## src/rtl/dma_burst_engine.sv

```systemverilog
// Single-channel AXI DMA master: splits a word copy into INCR bursts of at most
// MAX_BURST beats that never cross a 4 KB page, staging read data in a small FWFT FIFO.
//
// state  | meaning
// IDLE   | waiting for start
// CALC   | size the next burst from remaining words and page room
// AR     | read address presented
// AW     | write address presented
// XFER   | read beats into FIFO, write beats out of FIFO
// RESP   | waiting for write response, then advance pointers
// DONE   | one-cycle completion pulse
module dma_burst_engine #(
    parameter int DATA_W     = 32,
    parameter int ADDR_W     = 32,
    parameter int LEN_W      = 32,
    parameter int MAX_BURST  = 16,
    parameter int FIFO_DEPTH = 4
) (
    input  logic                clk,
    input  logic                rst,
    input  logic                start,
    input  logic [ADDR_W-1:0]   src_addr,
    input  logic [ADDR_W-1:0]   dst_addr,
    input  logic [LEN_W-1:0]    length,
    output logic                busy,
    output logic                done,
    output logic                err,
    output logic                ARVALID,
    input  logic                ARREADY,
    output logic [ADDR_W-1:0]   ARADDR,
    output logic [3:0]          ARLEN,
    output logic [2:0]          ARSIZE,
    output logic [1:0]          ARBURST,
    output logic [3:0]          ARID,
    input  logic                RVALID,
    output logic                RREADY,
    input  logic [DATA_W-1:0]   RDATA,
    input  logic [1:0]          RRESP,
    input  logic                RLAST,
    output logic                AWVALID,
    input  logic                AWREADY,
    output logic [ADDR_W-1:0]   AWADDR,
    output logic [3:0]          AWLEN,
    output logic [2:0]          AWSIZE,
    output logic [1:0]          AWBURST,
    output logic [3:0]          AWID,
    output logic                WVALID,
    input  logic                WREADY,
    output logic [DATA_W-1:0]   WDATA,
    output logic [DATA_W/8-1:0] WSTRB,
    output logic                WLAST,
    input  logic                BVALID,
    output logic                BREADY,
    input  logic [1:0]          BRESP
);
    localparam int BYTES = DATA_W / 8;
    localparam int SIZE  = $clog2(BYTES);
    localparam int PTR_W = $clog2(FIFO_DEPTH);

    typedef enum logic [2:0] {
        S_IDLE, S_CALC, S_AR, S_AW, S_XFER, S_RESP, S_DONE
    } state_t;

    state_t state, state_nxt;

    logic [ADDR_W-1:0] cur_src, cur_dst, step;
    logic [LEN_W-1:0]  remaining;
    logic [4:0]        beats, beats_calc, rd_cnt, wr_cnt;
    logic [12:0]       src_room, dst_room;
    logic              ar_hs, aw_hs, r_hs, w_hs, b_hs, last_w;

    logic [DATA_W-1:0] fifo_mem [FIFO_DEPTH];
    logic [PTR_W-1:0]  wr_ptr, rd_ptr;
    logic [PTR_W:0]    fifo_cnt;
    logic              fifo_full, fifo_empty;
    logic              unused_rlast;

    assign unused_rlast = RLAST;

    assign ARSIZE  = 3'(SIZE);
    assign AWSIZE  = 3'(SIZE);
    assign ARBURST = 2'b01;
    assign AWBURST = 2'b01;
    assign ARID    = 4'd0;
    assign AWID    = 4'd0;
    assign WSTRB   = '1;
    assign ARADDR  = cur_src;
    assign AWADDR  = cur_dst;
    assign ARLEN   = 4'(beats - 5'd1);
    assign AWLEN   = 4'(beats - 5'd1);
    assign WDATA   = fifo_mem[rd_ptr];

    assign ar_hs  = ARVALID && ARREADY;
    assign aw_hs  = AWVALID && AWREADY;
    assign r_hs   = RVALID && RREADY;
    assign w_hs   = WVALID && WREADY;
    assign b_hs   = BVALID && BREADY;
    assign last_w = (wr_cnt == beats - 5'd1);
    assign step   = ADDR_W'(beats) << SIZE;

    assign fifo_full  = (fifo_cnt == (PTR_W + 1)'(FIFO_DEPTH));
    assign fifo_empty = (fifo_cnt == '0);

    // Words left before each side hits the next 4 KB page.
    assign src_room = (13'd4096 - {1'b0, cur_src[11:0]}) >> SIZE;
    assign dst_room = (13'd4096 - {1'b0, cur_dst[11:0]}) >> SIZE;

    always_comb begin
        beats_calc = 5'(MAX_BURST);
        if (remaining < LEN_W'(MAX_BURST))
            beats_calc = 5'(remaining);
        if (src_room < 13'(beats_calc))
            beats_calc = 5'(src_room);
        if (dst_room < 13'(beats_calc))
            beats_calc = 5'(dst_room);
    end

    always_ff @(posedge clk or negedge rst) begin
        if (!rst)
            state <= S_IDLE;
        else
            state <= state_nxt;
    end

    always_comb begin
        state_nxt = state;
        case (state)
            S_IDLE: if (start) state_nxt = (length == '0) ? S_DONE : S_CALC;
            S_CALC: state_nxt = S_AR;
            S_AR:   if (ar_hs) state_nxt = S_AW;
            S_AW:   if (aw_hs) state_nxt = S_XFER;
            S_XFER: if (w_hs && last_w) state_nxt = S_RESP;
            S_RESP: if (b_hs)
                        state_nxt = (remaining == LEN_W'(beats) || err || BRESP != 2'b00)
                                    ? S_DONE : S_CALC;
            S_DONE: state_nxt = S_IDLE;
            default: state_nxt = S_IDLE;
        endcase
    end

    always_comb begin
        busy    = 1'b0;
        done    = 1'b0;
        ARVALID = 1'b0;
        AWVALID = 1'b0;
        RREADY  = 1'b0;
        WVALID  = 1'b0;
        WLAST   = 1'b0;
        BREADY  = 1'b0;
        case (state)
            S_CALC: busy = 1'b1;
            S_AR: begin
                busy    = 1'b1;
                ARVALID = 1'b1;
            end
            S_AW: begin
                busy    = 1'b1;
                AWVALID = 1'b1;
            end
            S_XFER: begin
                busy   = 1'b1;
                RREADY = !fifo_full && (rd_cnt != beats);
                WVALID = !fifo_empty;
                WLAST  = last_w;
            end
            S_RESP: begin
                busy   = 1'b1;
                BREADY = 1'b1;
            end
            S_DONE: done = 1'b1;
            default: ;
        endcase
    end

    always_ff @(posedge clk or negedge rst) begin
        if (!rst) begin
            cur_src   <= '0;
            cur_dst   <= '0;
            remaining <= '0;
            beats     <= 5'd1;
            rd_cnt    <= '0;
            wr_cnt    <= '0;
            err       <= 1'b0;
        end else begin
            if (state == S_IDLE && start) begin
                cur_src   <= src_addr;
                cur_dst   <= dst_addr;
                remaining <= length;
                err       <= 1'b0;
            end else if ((r_hs && RRESP != 2'b00) || (b_hs && BRESP != 2'b00)) begin
                err <= 1'b1;
            end
            if (state == S_CALC) begin
                beats  <= beats_calc;
                rd_cnt <= '0;
                wr_cnt <= '0;
            end
            if (r_hs)
                rd_cnt <= rd_cnt + 5'd1;
            if (w_hs)
                wr_cnt <= wr_cnt + 5'd1;
            if (b_hs) begin
                cur_src   <= cur_src + step;
                cur_dst   <= cur_dst + step;
                remaining <= remaining - LEN_W'(beats);
            end
        end
    end

    always_ff @(posedge clk) begin
        if (r_hs)
            fifo_mem[wr_ptr] <= RDATA;
    end

    always_ff @(posedge clk or negedge rst) begin
        if (!rst) begin
            wr_ptr   <= '0;
            rd_ptr   <= '0;
            fifo_cnt <= '0;
        end else begin
            if (r_hs)
                wr_ptr <= wr_ptr + PTR_W'(1);
            if (w_hs)
                rd_ptr <= rd_ptr + PTR_W'(1);
            case ({r_hs, w_hs})
                2'b10:   fifo_cnt <= fifo_cnt + (PTR_W + 1)'(1);
                2'b01:   fifo_cnt <= fifo_cnt - (PTR_W + 1)'(1);
                default: fifo_cnt <= fifo_cnt;
            endcase
        end
    end
endmodule

```

## config.mk

```make
export PLATFORM = asap7
export DESIGN_NAME = dma_burst_engine
export DESIGN_NICKNAME = d
export VERILOG_FILES = /design/src/rtl/dma_burst_engine.sv
export SDC_FILE = /design/constraint.sdc
export NUM_CORES = 1
export LEC_CHECK = 0
export ABC_AREA = 1
export BUFFER_PORTS_ARGS = -buffer_cell BUFx2_ASAP7_75t_R
export CAP_MARGIN = 10
export CORE_ASPECT_RATIO = 1.5
export CORE_MARGIN = 2
export CORE_UTILIZATION = 35
export CORNER = BC
export DETAILED_ROUTE_END_ITERATION = 10
export GPL_ROUTABILITY_DRIVEN = 0
export SYNTH_ARGS = -nofsm -noshare
export SYNTH_HDL_FRONTEND = slang
export SYNTH_SLANG_ARGS = --single-unit
```

## constraint.sdc

```tcl
# times in ps, capacitances in fF
create_clock -name clk -period 410 [get_ports clk]
set_clock_uncertainty 15 [all_clocks]
set_input_delay 41 -clock clk [delete_from_list [all_inputs] [get_ports clk]]
set_output_delay 41 -clock clk [all_outputs]
set_load 5 [all_outputs]
```

==> results of run 1 <==
==> timing repair <==
item                                   in CTS  in global routing
setup endpoints to repair                   0                  6
hold buffers                              312                 13
gates resized for setup                     0                  7
setup buffers                               0                  2
endpoints found under the hold margin     283                 24
==> layout make-up <==
class                           count  area [µm²]  area share
Tie cell                          144        6.30      0.0232
Tap cell                          222        6.47      0.0238
Clock inverter                      7        1.20     0.00440
Timing Repair Buffer              618        46.1       0.170
Multi-Input combinational cell   1107         115       0.423
Inverter                          177        7.84      0.0289
Clock buffer                       18        5.32      0.0196
Sequential cell                   250        83.6       0.308
==> how the worst min path moves through the flow <==
stage / from / endpoint / slack (ps) / cells after the start
floorplan: rst / beats[0] / 0.2 / 0
global placement: AWADDR[10] / AWADDR[10] / 24 / 1
detailed placement: AWADDR[10] / AWADDR[10] / 23 / 1
CTS: length[7] / remaining[7] / 0.02 / 5
global route: dst_addr[3] / AWADDR[3] / 0.01 / 4
finish: dst_addr[3] / AWADDR[3] / 3 / 4
==> registers in the layout, indices dropped and copies added, names as in the netlist <==
register	flops
wr_ptr	2
fifo_mem	128
rd_cnt	5
remaining	32
wr_cnt	5
err	1
beats	5
state	3
fifo_cnt	3
AWADDR	32
rd_ptr	2
ARADDR	32
==> where the power goes <==
part	total [mW]	switching [mW]	internal (mW)
Clock	0.750	0.365	0.385
Combinational	3.12	1.64	1.49
Sequential	1.81	0.337	1.47
==> through the flow <==
step | utilization | TNS (ps) | worst slack (ps)
4_1_cts | 0.448 | 0 | 2.07
3_3_place_gp | 0.399 | 0 | 12.0
6_report | 0.450 | 0 | 13.1
3_5_place_dp | 0.399 | 0 | 11.1
2_1_floorplan | - | -2.98 | -2.98
5_1_grt | 0.450 | 0 | 0.215
==> cells in the final DEF, fill, tap and decap left out, types with 5 or more instances in the layout <==
cell                     instances
XNOR2x2_ASAP7_75t_R              7
AO21x1_ASAP7_75t_R             201
NAND2x2_ASAP7_75t_R             14
XOR2x2_ASAP7_75t_R              66
AND2x2_ASAP7_75t_R              35
NOR2x2_ASAP7_75t_R               7
OR4x1_ASAP7_75t_R               15
AOI22x1_ASAP7_75t_R              5
AO32x1_ASAP7_75t_R              56
DFFHQNx1_ASAP7_75t_R           128
AND3x2_ASAP7_75t_R               6
OAI21x1_ASAP7_75t_R             30
BUFx16f_ASAP7_75t_R             12
BUFx3_ASAP7_75t_R               34
TIELOx1_ASAP7_75t_R             14
INVx1_ASAP7_75t_R              172
FAx1_ASAP7_75t_R                 8
AOI21x1_ASAP7_75t_R             24
BUFx6f_ASAP7_75t_R               8
BUFx2_ASAP7_75t_R              577
AO22x1_ASAP7_75t_R               8
TIEHIx1_ASAP7_75t_R            130
AND5x1_ASAP7_75t_R              12
AND3x1_ASAP7_75t_R              63
NAND2x1_ASAP7_75t_R            237
OA21x2_ASAP7_75t_R             159
DFFASRHQNx1_ASAP7_75t_R        122
NAND3x1_ASAP7_75t_R              8
OR2x2_ASAP7_75t_R                5
OA211x2_ASAP7_75t_R              7
AO221x1_ASAP7_75t_R             28
AND4x1_ASAP7_75t_R              12
NOR2x1_ASAP7_75t_R              75
==> critical path: stages (launching register included) <==
cell,delay (ps)
DFFASRHQNx1_ASAP7_75t_R,60
NOR2x2_ASAP7_75t_R,14
FAx1_ASAP7_75t_R,19
AO22x1_ASAP7_75t_R,23
OA22x2_ASAP7_75t_R,20
FAx1_ASAP7_75t_R,19
AND3x2_ASAP7_75t_R,29
AND3x2_ASAP7_75t_R,26
AND3x2_ASAP7_75t_R,27
NAND2x2_ASAP7_75t_R,10
NOR2x1_ASAP7_75t_R,12
NAND2x1_ASAP7_75t_R,15
NOR2x1_ASAP7_75t_R,14
AND3x1_ASAP7_75t_R,20
AND3x1_ASAP7_75t_R,18
XOR2x2_ASAP7_75t_R,24
AO21x1_ASAP7_75t_R,13
==> cells by family after synthesis <==
logic type | Yosys count
xor+xnor | 73
flops | 250
fa+ha+maj | 8
other cells | 2
simple gates | 500
buf+inv | 292
compound gates | 526
==> metal layers <==
metal  up-vias  GRT usage
M4         127     0.0341
M3        1078      0.167
M1        6737          -
M6           0          0
M2        9614      0.171
M5           0     0.0150
M7           -          0
==> impl_results.rst, run 1 <==
.. list-table::
   :header-rows: 1

   * - Metric
     - Value
   * - Post-Layout Inst Area
     - 272 µm²
   * - Flip-flop cell with the highest count after synthesis
     - DFFHQNx1_ASAP7_75t_R
   * - Via density per instance
     - 6.90
   * - Clock tree sinks
     - 250
   * - Clock transition time at the flip-flop clock pins of the worst setup and hold paths
     - about 15 ps
   * - Vias in the first global route
     - about 17000
   * - Largest net degree at the start of global routing
     - 65
   * - Final Max Slew Viols
     - 0
   * - Clock buffer count from CTS
     - 15
   * - Aggregate routed wire length
     - 5740 µm
   * - Grt ovf
     - 0
   * - Measured slew at the worst slew-check pin
     - 156 ps
   * - Register-to-register path setup slack
     - around 13 ps
   * - Critical path endpoint category
     - flip-flop
   * - Xor/xnor cell area share of the yosys netlist
     - 0.0546
   * - Most used standard cells in the synthesized netlist
     - 238 x NAND2x1_ASAP7_75t_R, 201 x AO21x1_ASAP7_75t_R, 173 x INVx1_ASAP7_75t_R, 159 x OA21x2_ASAP7_75t_R, 128 x DFFHQNx1_ASAP7_75t_R
   * - Post-DP Area
     - 241 µm²
   * - Number of top-level pins
     - 276
   * - Synth cell types
     - 41
   * - Antenna viol nets, final
     - 0
   * - Largest fanout of any net on the critical path
     - 5
   * - N_diodes
     - 0
   * - Number of levels in the clock H-tree
     - 1
   * - Top-count cell post-synth
     - NAND2x1_ASAP7_75t_R
   * - Fillcell total
     - 2987
   * - Tightest Hold Check Type
     - primary input to flip-flop
   * - Total number of vias
     - ~18000
   * - Remaining DRCs
     - 0
   * - Complex-gate fraction of the synthesized area
     - 0.254
   * - Mapped cell area
     - 214 µm²
   * - Layout cell share with drive strength beyond 1
     - 0.414
   * - Total power per unit cell area
     - between 20000 and 25000 nW/µm²
   * - Nets
     - roughly 2500
   * - Vert. Die Dim
     - around 34 µm
   * - Leakage component of the power
     - 156 nW
   * - Post-synth top area cell
     - DFFASRHQNx1_ASAP7_75t_R
   * - Final Hold Fails
     - 0
   * - Mean post-synth cell area
     - approximately 0.13 µm²
   * - M3 Wirelength
     - roughly 2800 µm
   * - TritonCTS clock tree
     - done
   * - Adder and majority cell fraction of the synthesized area
     - 0.00761
   * - PnR Total Power
     - 5.68 mW
   * - Pre-antenna DRT Iters
     - 4
   * - Period Utilization, post-route
     - 0.968
   * - Worst Hold Margin
     - 2.91 ps
   * - Fin crit period
     - between 300 and 400 ps
   * - Die area
     - 831 µm²
   * - Die extent in x
     - 24.2 µm
   * - Type of the worst setup path
     - flip-flop to flip-flop
   * - Status
     - complete, no violations
   * - First-pass GRT wire length
     - 8830 µm
   * - Synthesized-area fraction occupied by and/or/nand/nor cells
     - 0.217
   * - DR WL M4
     - 711 µm
   * - Biggest area contributors in the synthesized netlist
     - DFFASRHQNx1_ASAP7_75t_R 22%, DFFHQNx1_ASAP7_75t_R 17%, NAND2x1_ASAP7_75t_R 9.7%, AO21x1_ASAP7_75t_R 8.2%, OA21x2_ASAP7_75t_R 7.6%
   * - Sum of net half-perimeters after detailed placement
     - approximately 4100 µm
   * - Global router's overall resource usage
     - 0.0798
   * - Finished Layout Cells
     - 2543
   * - Unrepaired setup endpoints after global routing
     - false
   * - Slew Limit Headroom
     - 0.513
   * - Seq/Total Area, Yosys
     - 0.390
   * - Highest ir drop seen on vdd
     - ~0.0065 V
   * - CTS Buffer Depth
     - 3
   * - Cell total after placement
     - 2191
   * - Worst reg2reg endpoint
     - AWADDR[30]
   * - Fmax achieved
     - roughly 2.5 GHz
   * - Master cell of the clock root buffer
     - BUFx8_ASAP7_75t_R
   * - CP endpoint
     - AWADDR[30]
   * - Proportion of netlist area held by the largest area contributor
     - 0.216
   * - Async set-reset flop share out of synthesis
     - 0.488
   * - Syn Inst Count
     - 1651
   * - Critical Path Start Type
     - flip-flop
   * - Reg-to-Reg Start
     - beats[0]
   * - Total setup violations reported at the end of the flow
     - 0
   * - Critical Path Start
     - beats[0]
   * - Insertion delay of the later-clocked pin in the worst-skew pair
     - between 60 and 70 ps
   * - Iteration-0 DRC count of the detailed router
     - 403
   * - Post-synthesis to final-layout area growth
     - 26.7%
   * - Top routing layer in use
     - M5
   * - IO buf count
     - 252
   * - R2r worst-path depth
     - 16
   * - Warnings, synthesis
     - 1
   * - Starting Density
     - 0.355
   * - Flip-flop and latch count after synthesis
     - 250
   * - Data arrival time of the critical path
     - 432 ps
   * - Core Rows
     - 111
   * - Maxcap violations
     - 0
   * - CORE AREA
     - 604 µm²
   * - Largest family of logic cells by synthesized area
     - compound AO/OA/AOI/OAI gates
   * - Endpoint required time on the critical path
     - roughly 440 ps
   * - Detail-routed net length per standard cell
     - 2.26 µm
   * - Routed length on M2
     - 2080 µm
Note: power is estimated with default switching activity, not from simulation.
==> run 2, diff against run 1 <==
- CORE_ASPECT_RATIO: 1.5 -> unset
- clock period: 410 -> 510 ps (I/O delays scaled with it)
==> impl_results.rst, run 2 (synthesized netlist as in run 1, its figures left out) <==
.. list-table::
   :header-rows: 1

   * - Metric
     - Value
   * - Number of levels in the clock H-tree
     - 1 (unchanged)
   * - Vert. Die Dim
     - 28.8 µm (-16%)
   * - TritonCTS clock tree
     - done
   * - Portion of total power attributed to sequential cells
     - 0.325 (+0.007)
   * - Leakage component of the power
     - 149 nW (-4.5%)
   * - Pre-antenna DRT Iters
     - 4 (unchanged)
   * - Nets
     - 2338 (-5.0%)
   * - Status
     - complete, no violations
   * - Insertion delay of the later-clocked pin in the worst-skew pair
     - 67 ps (about the same)
   * - Detail-routed net length per standard cell
     - 2.37 µm (+4.9%)
   * - Cells along the critical path
     - INVx1 > FAx1 > AO22x1 > OA22x2 > FAx1 > AND3x1 > AND3x1 > AND3x1 > NAND2x1 > NOR2x1 > NAND2x1 > NOR2x1 > AND3x1 > AND3x1 > XOR2x2 > AO21x1
   * - Number of flip-flops under the largest register name
     - 128 (unchanged)
   * - Total power per unit cell area
     - 17200 nW/µm² (-18%)
   * - Clock tree sinks
     - 250 (unchanged)
   * - Tightest Hold Check Type
     - primary input to async pin
   * - Highest ir drop seen on vdd
     - 0.00410 V (-37%)
   * - Highest-count cells in the layout ignoring fill and taps
     - 473 x BUFx2_ASAP7_75t_R, 238 x NAND2x1_ASAP7_75t_R, 201 x AO21x1_ASAP7_75t_R
   * - Unrepaired setup endpoints after global routing
     - false
   * - Final Max Slew Viols
     - 0 (unchanged)
   * - Worst reg2reg endpoint
     - AWADDR[30]
   * - IO buf count
     - 252 (unchanged)
   * - Final Hold Fails
     - 0 (unchanged)
   * - Combinational fraction of design power
     - 0.533 (-0.017)
   * - Routed length on M2
     - 2170 µm (+4.4%)
   * - N_diodes
     - 0 (unchanged)
   * - First-pass GRT wire length
     - 8600 µm (-2.6%)
   * - Layout cell share with drive strength beyond 1
     - 0.377 (-0.0366)
   * - Cell type group with the largest total delay on the critical path
     - simple AND/OR/NAND/NOR gates
   * - Aggregate routed wire length
     - 5640 µm (-1.7%)
   * - Sum of net half-perimeters after detailed placement
     - 3990 µm (-3.7%)
   * - Fmax achieved
     - 2.21 GHz (-12%)
   * - Antenna viol nets, final
     - 0 (unchanged)
   * - Measured slew at the worst slew-check pin
     - 213 ps (+57.3 ps)
   * - Remaining DRCs
     - 0 (unchanged)
   * - Total setup violations reported at the end of the flow
     - 0 (unchanged)
   * - Library cell appearing most often on the critical path
     - AND3x1_ASAP7_75t_R
   * - Starting Density
     - 0.354 (-0.00157)
   * - CORE AREA
     - 606 µm² (+0.44%)
   * - Core Rows
     - 91 (-18%)
   * - Number of setup buffers added after CTS
     - 0 (unchanged)
   * - Crit path buf inv count
     - 1 (+1)
   * - Slowest stage cell on the critical path
     - DFFASRHQNx1_ASAP7_75t_R
   * - Maximum cell stage delay along the critical path
     - 56 ps (-4 ps)
   * - Critical path endpoint category
     - flip-flop
   * - Finished Layout Cells
     - 2381 (-6.4%)
   * - Maxcap violations
     - 0 (unchanged)
   * - Critical Path Start Type
     - flip-flop
   * - Period Utilization, post-route
     - 0.886 (-0.0817)
   * - Clock buffer count from CTS
     - 16 (+1)
   * - Number of top-level pins
     - 276 (unchanged)
   * - Endpoint required time on the critical path
     - 544 ps (+99 ps)
   * - Register-to-register path setup slack
     - 58 ps (+45 ps)
   * - CTS Buffer Depth
     - 3 (unchanged)
   * - Most common library cell in the layout ignoring fill and taps
     - BUFx2_ASAP7_75t_R
   * - Via density per instance
     - 7.27 (+5.3%)
   * - Type of the worst setup path
     - flip-flop to flip-flop
   * - Reg-to-Reg Start
     - beats[1]
   * - Master cell of the clock root buffer
     - BUFx8_ASAP7_75t_R
   * - Clock transition time at the flip-flop clock pins of the worst setup and hold paths
     - 17 ps (+2 ps)
   * - Fin crit period
     - 452 ps (+55.1 ps)
   * - Total number of vias
     - 17300 (-1.4%)
   * - Die extent in x
     - 28.8 µm (+19%)
   * - DR WL M4
     - 637 µm (-10%)
   * - Largest fanout of any net on the critical path
     - 5 (unchanged)
   * - Global router's overall resource usage
     - 0.0787 (-0.00110)
   * - Vias in the first global route
     - 15800 (-5.2%)
   * - Cell-internal power
     - 2.64 mW (-21%)
   * - Die area
     - 827 µm² (-0.49%)
   * - Iteration-0 DRC count of the detailed router
     - 432 (+7.2%)
   * - R2r worst-path depth
     - 16 (unchanged)
   * - M3 Wirelength
     - 2650 µm (-5.6%)
   * - Post-synthesis to final-layout area growth
     - 21.8%
   * - Resize count post-CTS
     - 0 (unchanged)
   * - Largest net degree at the start of global routing
     - 84 (+29%)
   * - Share of total power in the clock network
     - 0.141 (+0.009)
   * - Data arrival time of the critical path
     - 486 ps (+55 ps)
   * - Register ranked first by flip-flop count
     - fifo_mem
   * - Cell total after placement
     - 2135 (-2.6%)
   * - Net Sw Frac
     - 0.411 (-0.00124)
   * - Slew Limit Headroom
     - 0.334 (-0.179)
   * - Power spent charging and discharging nets
     - 1.84 mW (-21%)
   * - Grt ovf
     - 0 (unchanged)
   * - TNS Setup
     - 0 ps (unchanged)
[run 2: cell count changes in the layout (fill, tap and decap cells not counted), sizes merged]
cell,before,now
BUF,636,517
INV,182,179
[run 2: power groups by stage]
stage	Combinational, mW	Sequential (mW)	Clock (mW)
2_1_floorplan	1.99	1.45	0
3_3_place_gp	2.34	1.48	0
3_5_place_dp	2.35	1.48	0
4_1_cts	2.40	1.46	0.642
5_1_grt	2.50	1.48	0.663
6_report	2.39	1.46	0.634
[run 2: what timing repair did]
| item | 4_1_cts | 5_1_grt |
|---|---|---|
| hold buffers | 216 | 2 |
| endpoints found under the setup margin | 0 | 0 |
| endpoints found under the hold margin | 264 | 3 |
[run 2: worst max path at each step]
stage / start / to / cells after the start
floorplan: beats[0] / AWADDR[30] / 17
global placement: beats[1] / AWADDR[30] / 16
detailed placement: beats[1] / AWADDR[30] / 16
CTS: beats[1] / AWADDR[30] / 16
global route: beats[1] / AWADDR[30] / 16
finish: beats[1] / AWADDR[30] / 16
[run 2: worst min-delay path: stages]
cell,delay [ps]
BUFx2_ASAP7_75t_R,10
BUFx2_ASAP7_75t_R,11
BUFx2_ASAP7_75t_R,11
BUFx3_ASAP7_75t_R,20
[run 2: per-stage QoR]
stage               total power [mW]  utilization  hold WS, ps  area (µm²)  setup slack, ps
floorplan                       3.44            -         10.2         221             84.2
detailed placement              3.84        0.393         23.1         238             64.8
finish                          4.49        0.431         2.34         261             57.9
global placement                3.82        0.393         23.2         238             68.9
CTS                             4.50        0.431      0.00296         261             59.3
global route                    4.64        0.431        0.379         261             41.5
[run 2: metal layers]
metal | global-route usage | part of all wire | up-vias
M7 | 0 | 0 | -
M6 | 0 | 0 | 0
M5 | 0.0165 | 0.033 | 0
M4 | 0.0286 | 0.11 | 164
M3 | 0.156 | 0.47 | 1106
M2 | 0.182 | 0.38 | 9544
M1 | - | - | 6492
[run 2: area by class of cell]
cell class                 count  area [µm²]
sequential                   250        83.6
tap                          182        5.31
multi-input combinational   1107         115
clock inverter                 4       0.860
tie                          144        6.30
fill                        3009         345
inverter                     177        7.83
timing repair buffer         493        36.6
clock buffer                  24        6.21
==> run 3, diff against run 2 <==
- BUFFER_PORTS_ARGS: -buffer_cell BUFx2_ASAP7_75t_R -> -buffer_cell BUFx4_ASAP7_75t_R
==> impl_results.rst, run 3 (synthesized netlist as in run 1, its figures left out) <==
.. list-table::
   :header-rows: 1

   * - Metric
     - Value
   * - Fillcell total
     - 2978 (-1.0%)
   * - Combinational fraction of design power
     - 0.550 (+0.017)
   * - IO buf count
     - 252 (unchanged)
   * - Layout cell share with drive strength beyond 1
     - 0.361 (-0.0166)
   * - Unrepaired setup endpoints after global routing
     - false
   * - R2r worst-path depth
     - 16 (unchanged)
   * - Library cell appearing most often on the critical path
     - AND3x1_ASAP7_75t_R
   * - Period Utilization, post-route
     - 0.879 (-0.00745)
   * - Die area
     - 827 µm² (unchanged)
   * - Sum of net half-perimeters after detailed placement
     - 4050 µm (+1.5%)
   * - Highest-count cells in the layout ignoring fill and taps
     - 252 x BUFx4_ASAP7_75t_R, 238 x NAND2x1_ASAP7_75t_R, 201 x AO21x1_ASAP7_75t_R
   * - TNS Setup
     - 0 ps (unchanged)
   * - Portion of total power attributed to sequential cells
     - 0.321 (-0.004)
   * - Setup ws final
     - 61.7 ps (+3.80 ps)
   * - Number of flip-flops under the largest register name
     - 128 (unchanged)
   * - Insertion delay of the later-clocked pin in the worst-skew pair
     - 68 ps (about the same)
   * - Crit path buf inv count
     - 1 (unchanged)
   * - Endpoint required time on the critical path
     - 547 ps (+3 ps)
   * - Maximum cell stage delay along the critical path
     - 56 ps (about the same)
   * - Critical Path Start
     - beats[1]
   * - Tightest Hold Check Type
     - primary input to async pin
   * - Die extent in x
     - 28.8 µm (unchanged)
   * - Register-to-register path setup slack
     - 62 ps (+4 ps)
   * - Via density per instance
     - 7.25 (-0.28%)
   * - Register ranked first by flip-flop count
     - fifo_mem
   * - Antenna viol nets, final
     - 0 (unchanged)
   * - Number of levels in the clock H-tree
     - 1 (unchanged)
   * - Fmax achieved
     - 2.23 GHz (+0.85%)
   * - Net Sw Frac
     - 0.402 (-0.00810)
   * - Post-synthesis to final-layout area growth
     - 22.8%
   * - First-pass GRT wire length
     - 8530 µm (-0.84%)
   * - Core Rows
     - 91 (unchanged)
   * - Number of setup buffers added after CTS
     - 0 (unchanged)
   * - Total power per unit cell area
     - 17300 nW/µm² (+0.64%)
   * - Largest net degree at the start of global routing
     - 95 (+13%)
   * - TritonCTS clock tree
     - done
   * - Cells along the critical path
     - INVx1 > FAx1 > OA21x2 > OA22x2 > FAx1 > AND3x1 > AND3x1 > AND3x1 > NAND2x1 > NOR2x1 > NAND2x1 > NOR2x1 > AND3x1 > AND3x1 > XOR2x2 > AO21x1
   * - Critical Path Start Type
     - flip-flop
   * - Vias in the first global route
     - 15600 (-1.4%)
   * - Remaining DRCs
     - 0 (unchanged)
   * - Final Hold Fails
     - 0 (unchanged)
   * - Worst slack at placement
     - 65.3 ps (+0.493 ps)
   * - Detail-routed net length per standard cell
     - 2.41 µm (+1.6%)
   * - Fin crit period
     - 448 ps (-3.80 ps)
   * - Aggregate routed wire length
     - 5600 µm (-0.80%)
   * - Status
     - complete, no violations
   * - N_diodes
     - 0 (unchanged)
   * - Total number of vias
     - 16800 (-2.7%)
   * - Share of the core filled with cells
     - 0.434 (+0.00346)
   * - Slowest stage cell on the critical path
     - DFFASRHQNx1_ASAP7_75t_R
   * - Clock buffer count from CTS
     - 16 (unchanged)
   * - Pre-antenna DRT Iters
     - 4 (unchanged)
   * - Global router's overall resource usage
     - 0.0784 (-0.000289)
   * - Reg-to-Reg Start
     - beats[1]
   * - Cell type group with the largest total delay on the critical path
     - simple AND/OR/NAND/NOR gates
   * - Master cell of the clock root buffer
     - BUFx8_ASAP7_75t_R
   * - Power spent charging and discharging nets
     - 1.83 mW (-0.55%)
   * - Type of the worst setup path
     - flip-flop to flip-flop
   * - Starting Density
     - 0.354 (unchanged)
   * - Final Max Slew Viols
     - 0 (unchanged)
   * - Iteration-0 DRC count of the detailed router
     - 338 (-22%)
   * - Maxcap violations
     - 0 (unchanged)
   * - Highest ir drop seen on vdd
     - 0.00421 V (+2.8%)
   * - Measured slew at the worst slew-check pin
     - 311 ps (+97.6 ps)
   * - Worst reg2reg endpoint
     - AWADDR[30]
   * - Grt ovf
     - 0 (unchanged)
   * - Cell-internal power
     - 2.72 mW (+2.8%)
   * - Leakage component of the power
     - 154 nW (+3.6%)
   * - Clock transition time at the flip-flop clock pins of the worst setup and hold paths
     - 12 ps (-5 ps)
   * - Vert. Die Dim
     - 28.8 µm (unchanged)
   * - Share of total power in the clock network
     - 0.128 (-0.013)
   * - Critical path endpoint category
     - flip-flop
   * - Clock tree sinks
     - 250 (unchanged)
   * - Nets
     - 2282 (-2.4%)
   * - Total setup violations reported at the end of the flow
     - 0 (unchanged)
   * - CORE AREA
     - 606 µm² (unchanged)
   * - Largest fanout of any net on the critical path
     - 5 (unchanged)
   * - Data arrival time of the critical path
     - 485 ps (about the same)
   * - Most common library cell in the layout ignoring fill and taps
     - BUFx4_ASAP7_75t_R
   * - CTS Buffer Depth
     - 3 (unchanged)
   * - Slew Limit Headroom
     - 0.0291 (-0.305)
   * - Number of top-level pins
     - 276 (unchanged)
## run 3: how the worst max path moves through the flow
stage / to / slack [ps] / cells past startpoint
global placement: AWADDR[30] / 68 / 16
detailed placement: AWADDR[30] / 65 / 16
CTS: AWADDR[30] / 63 / 16
floorplan: AWADDR[30] / 84 / 17
finish: AWADDR[30] / 62 / 16
global route: AWADDR[30] / 46 / 16
## run 3: power groups by stage
stage	clock network [mW]	registers, mW	logic (mW)
after global placement	0	1.48	2.47
after global routing	0.617	1.48	2.61
final	0.584	1.46	2.51
after detailed placement	0	1.48	2.48
after floorplan	0	1.45	1.99
after CTS	0.595	1.46	2.52
## run 3: cell type report
class	count	area, µm²	share of cell area
multi-input cells	1107	115	0.435
flip-flops and latches	250	83.6	0.317
repair buffers	437	39.8	0.151
inverters	177	7.83	0.0297
tie cells	144	6.30	0.0239
clock buffers	22	5.51	0.0209
well taps	182	5.31	0.0202
clock inverters	5	0.481	0.00183
## run 3: routing by layer
metal	GRT usage	up-vias	wire [µm]
M7	0	-	0
M6	0.00132	0	0
M5	0.0173	0	211
M4	0.0298	156	611
M3	0.156	980	2610
M2	0.179	9331	2160
M1	-	6378	-
## run 3: stage by stage
step / power, mW / hold slack [ps] / area, µm² / cells
2_1_floorplan: 3.44 / 10.2 / 221 / 1793
3_3_place_gp: 3.95 / 23.1 / 245 / 2134
3_5_place_dp: 3.97 / 23.2 / 245 / 2134
4_1_cts: 4.58 / 0.0446 / 263 / 2319
5_1_grt: 4.71 / 0.0990 / 263 / 2324
6_report: 4.55 / 2.43 / 263 / 2324
## run 3: what timing repair did
item / CTS / global route
endpoints found under the setup margin: 0 / 0
hold buffers: 158 / 5
gates resized for setup: 0 / 0
endpoints found under the hold margin: 216 / 6
## run 3: worst min-delay path, stage by stage
cell and delay, ps:
BUFx2_ASAP7_75t_R 10, BUFx2_ASAP7_75t_R 11, BUFx4_ASAP7_75t_R 34
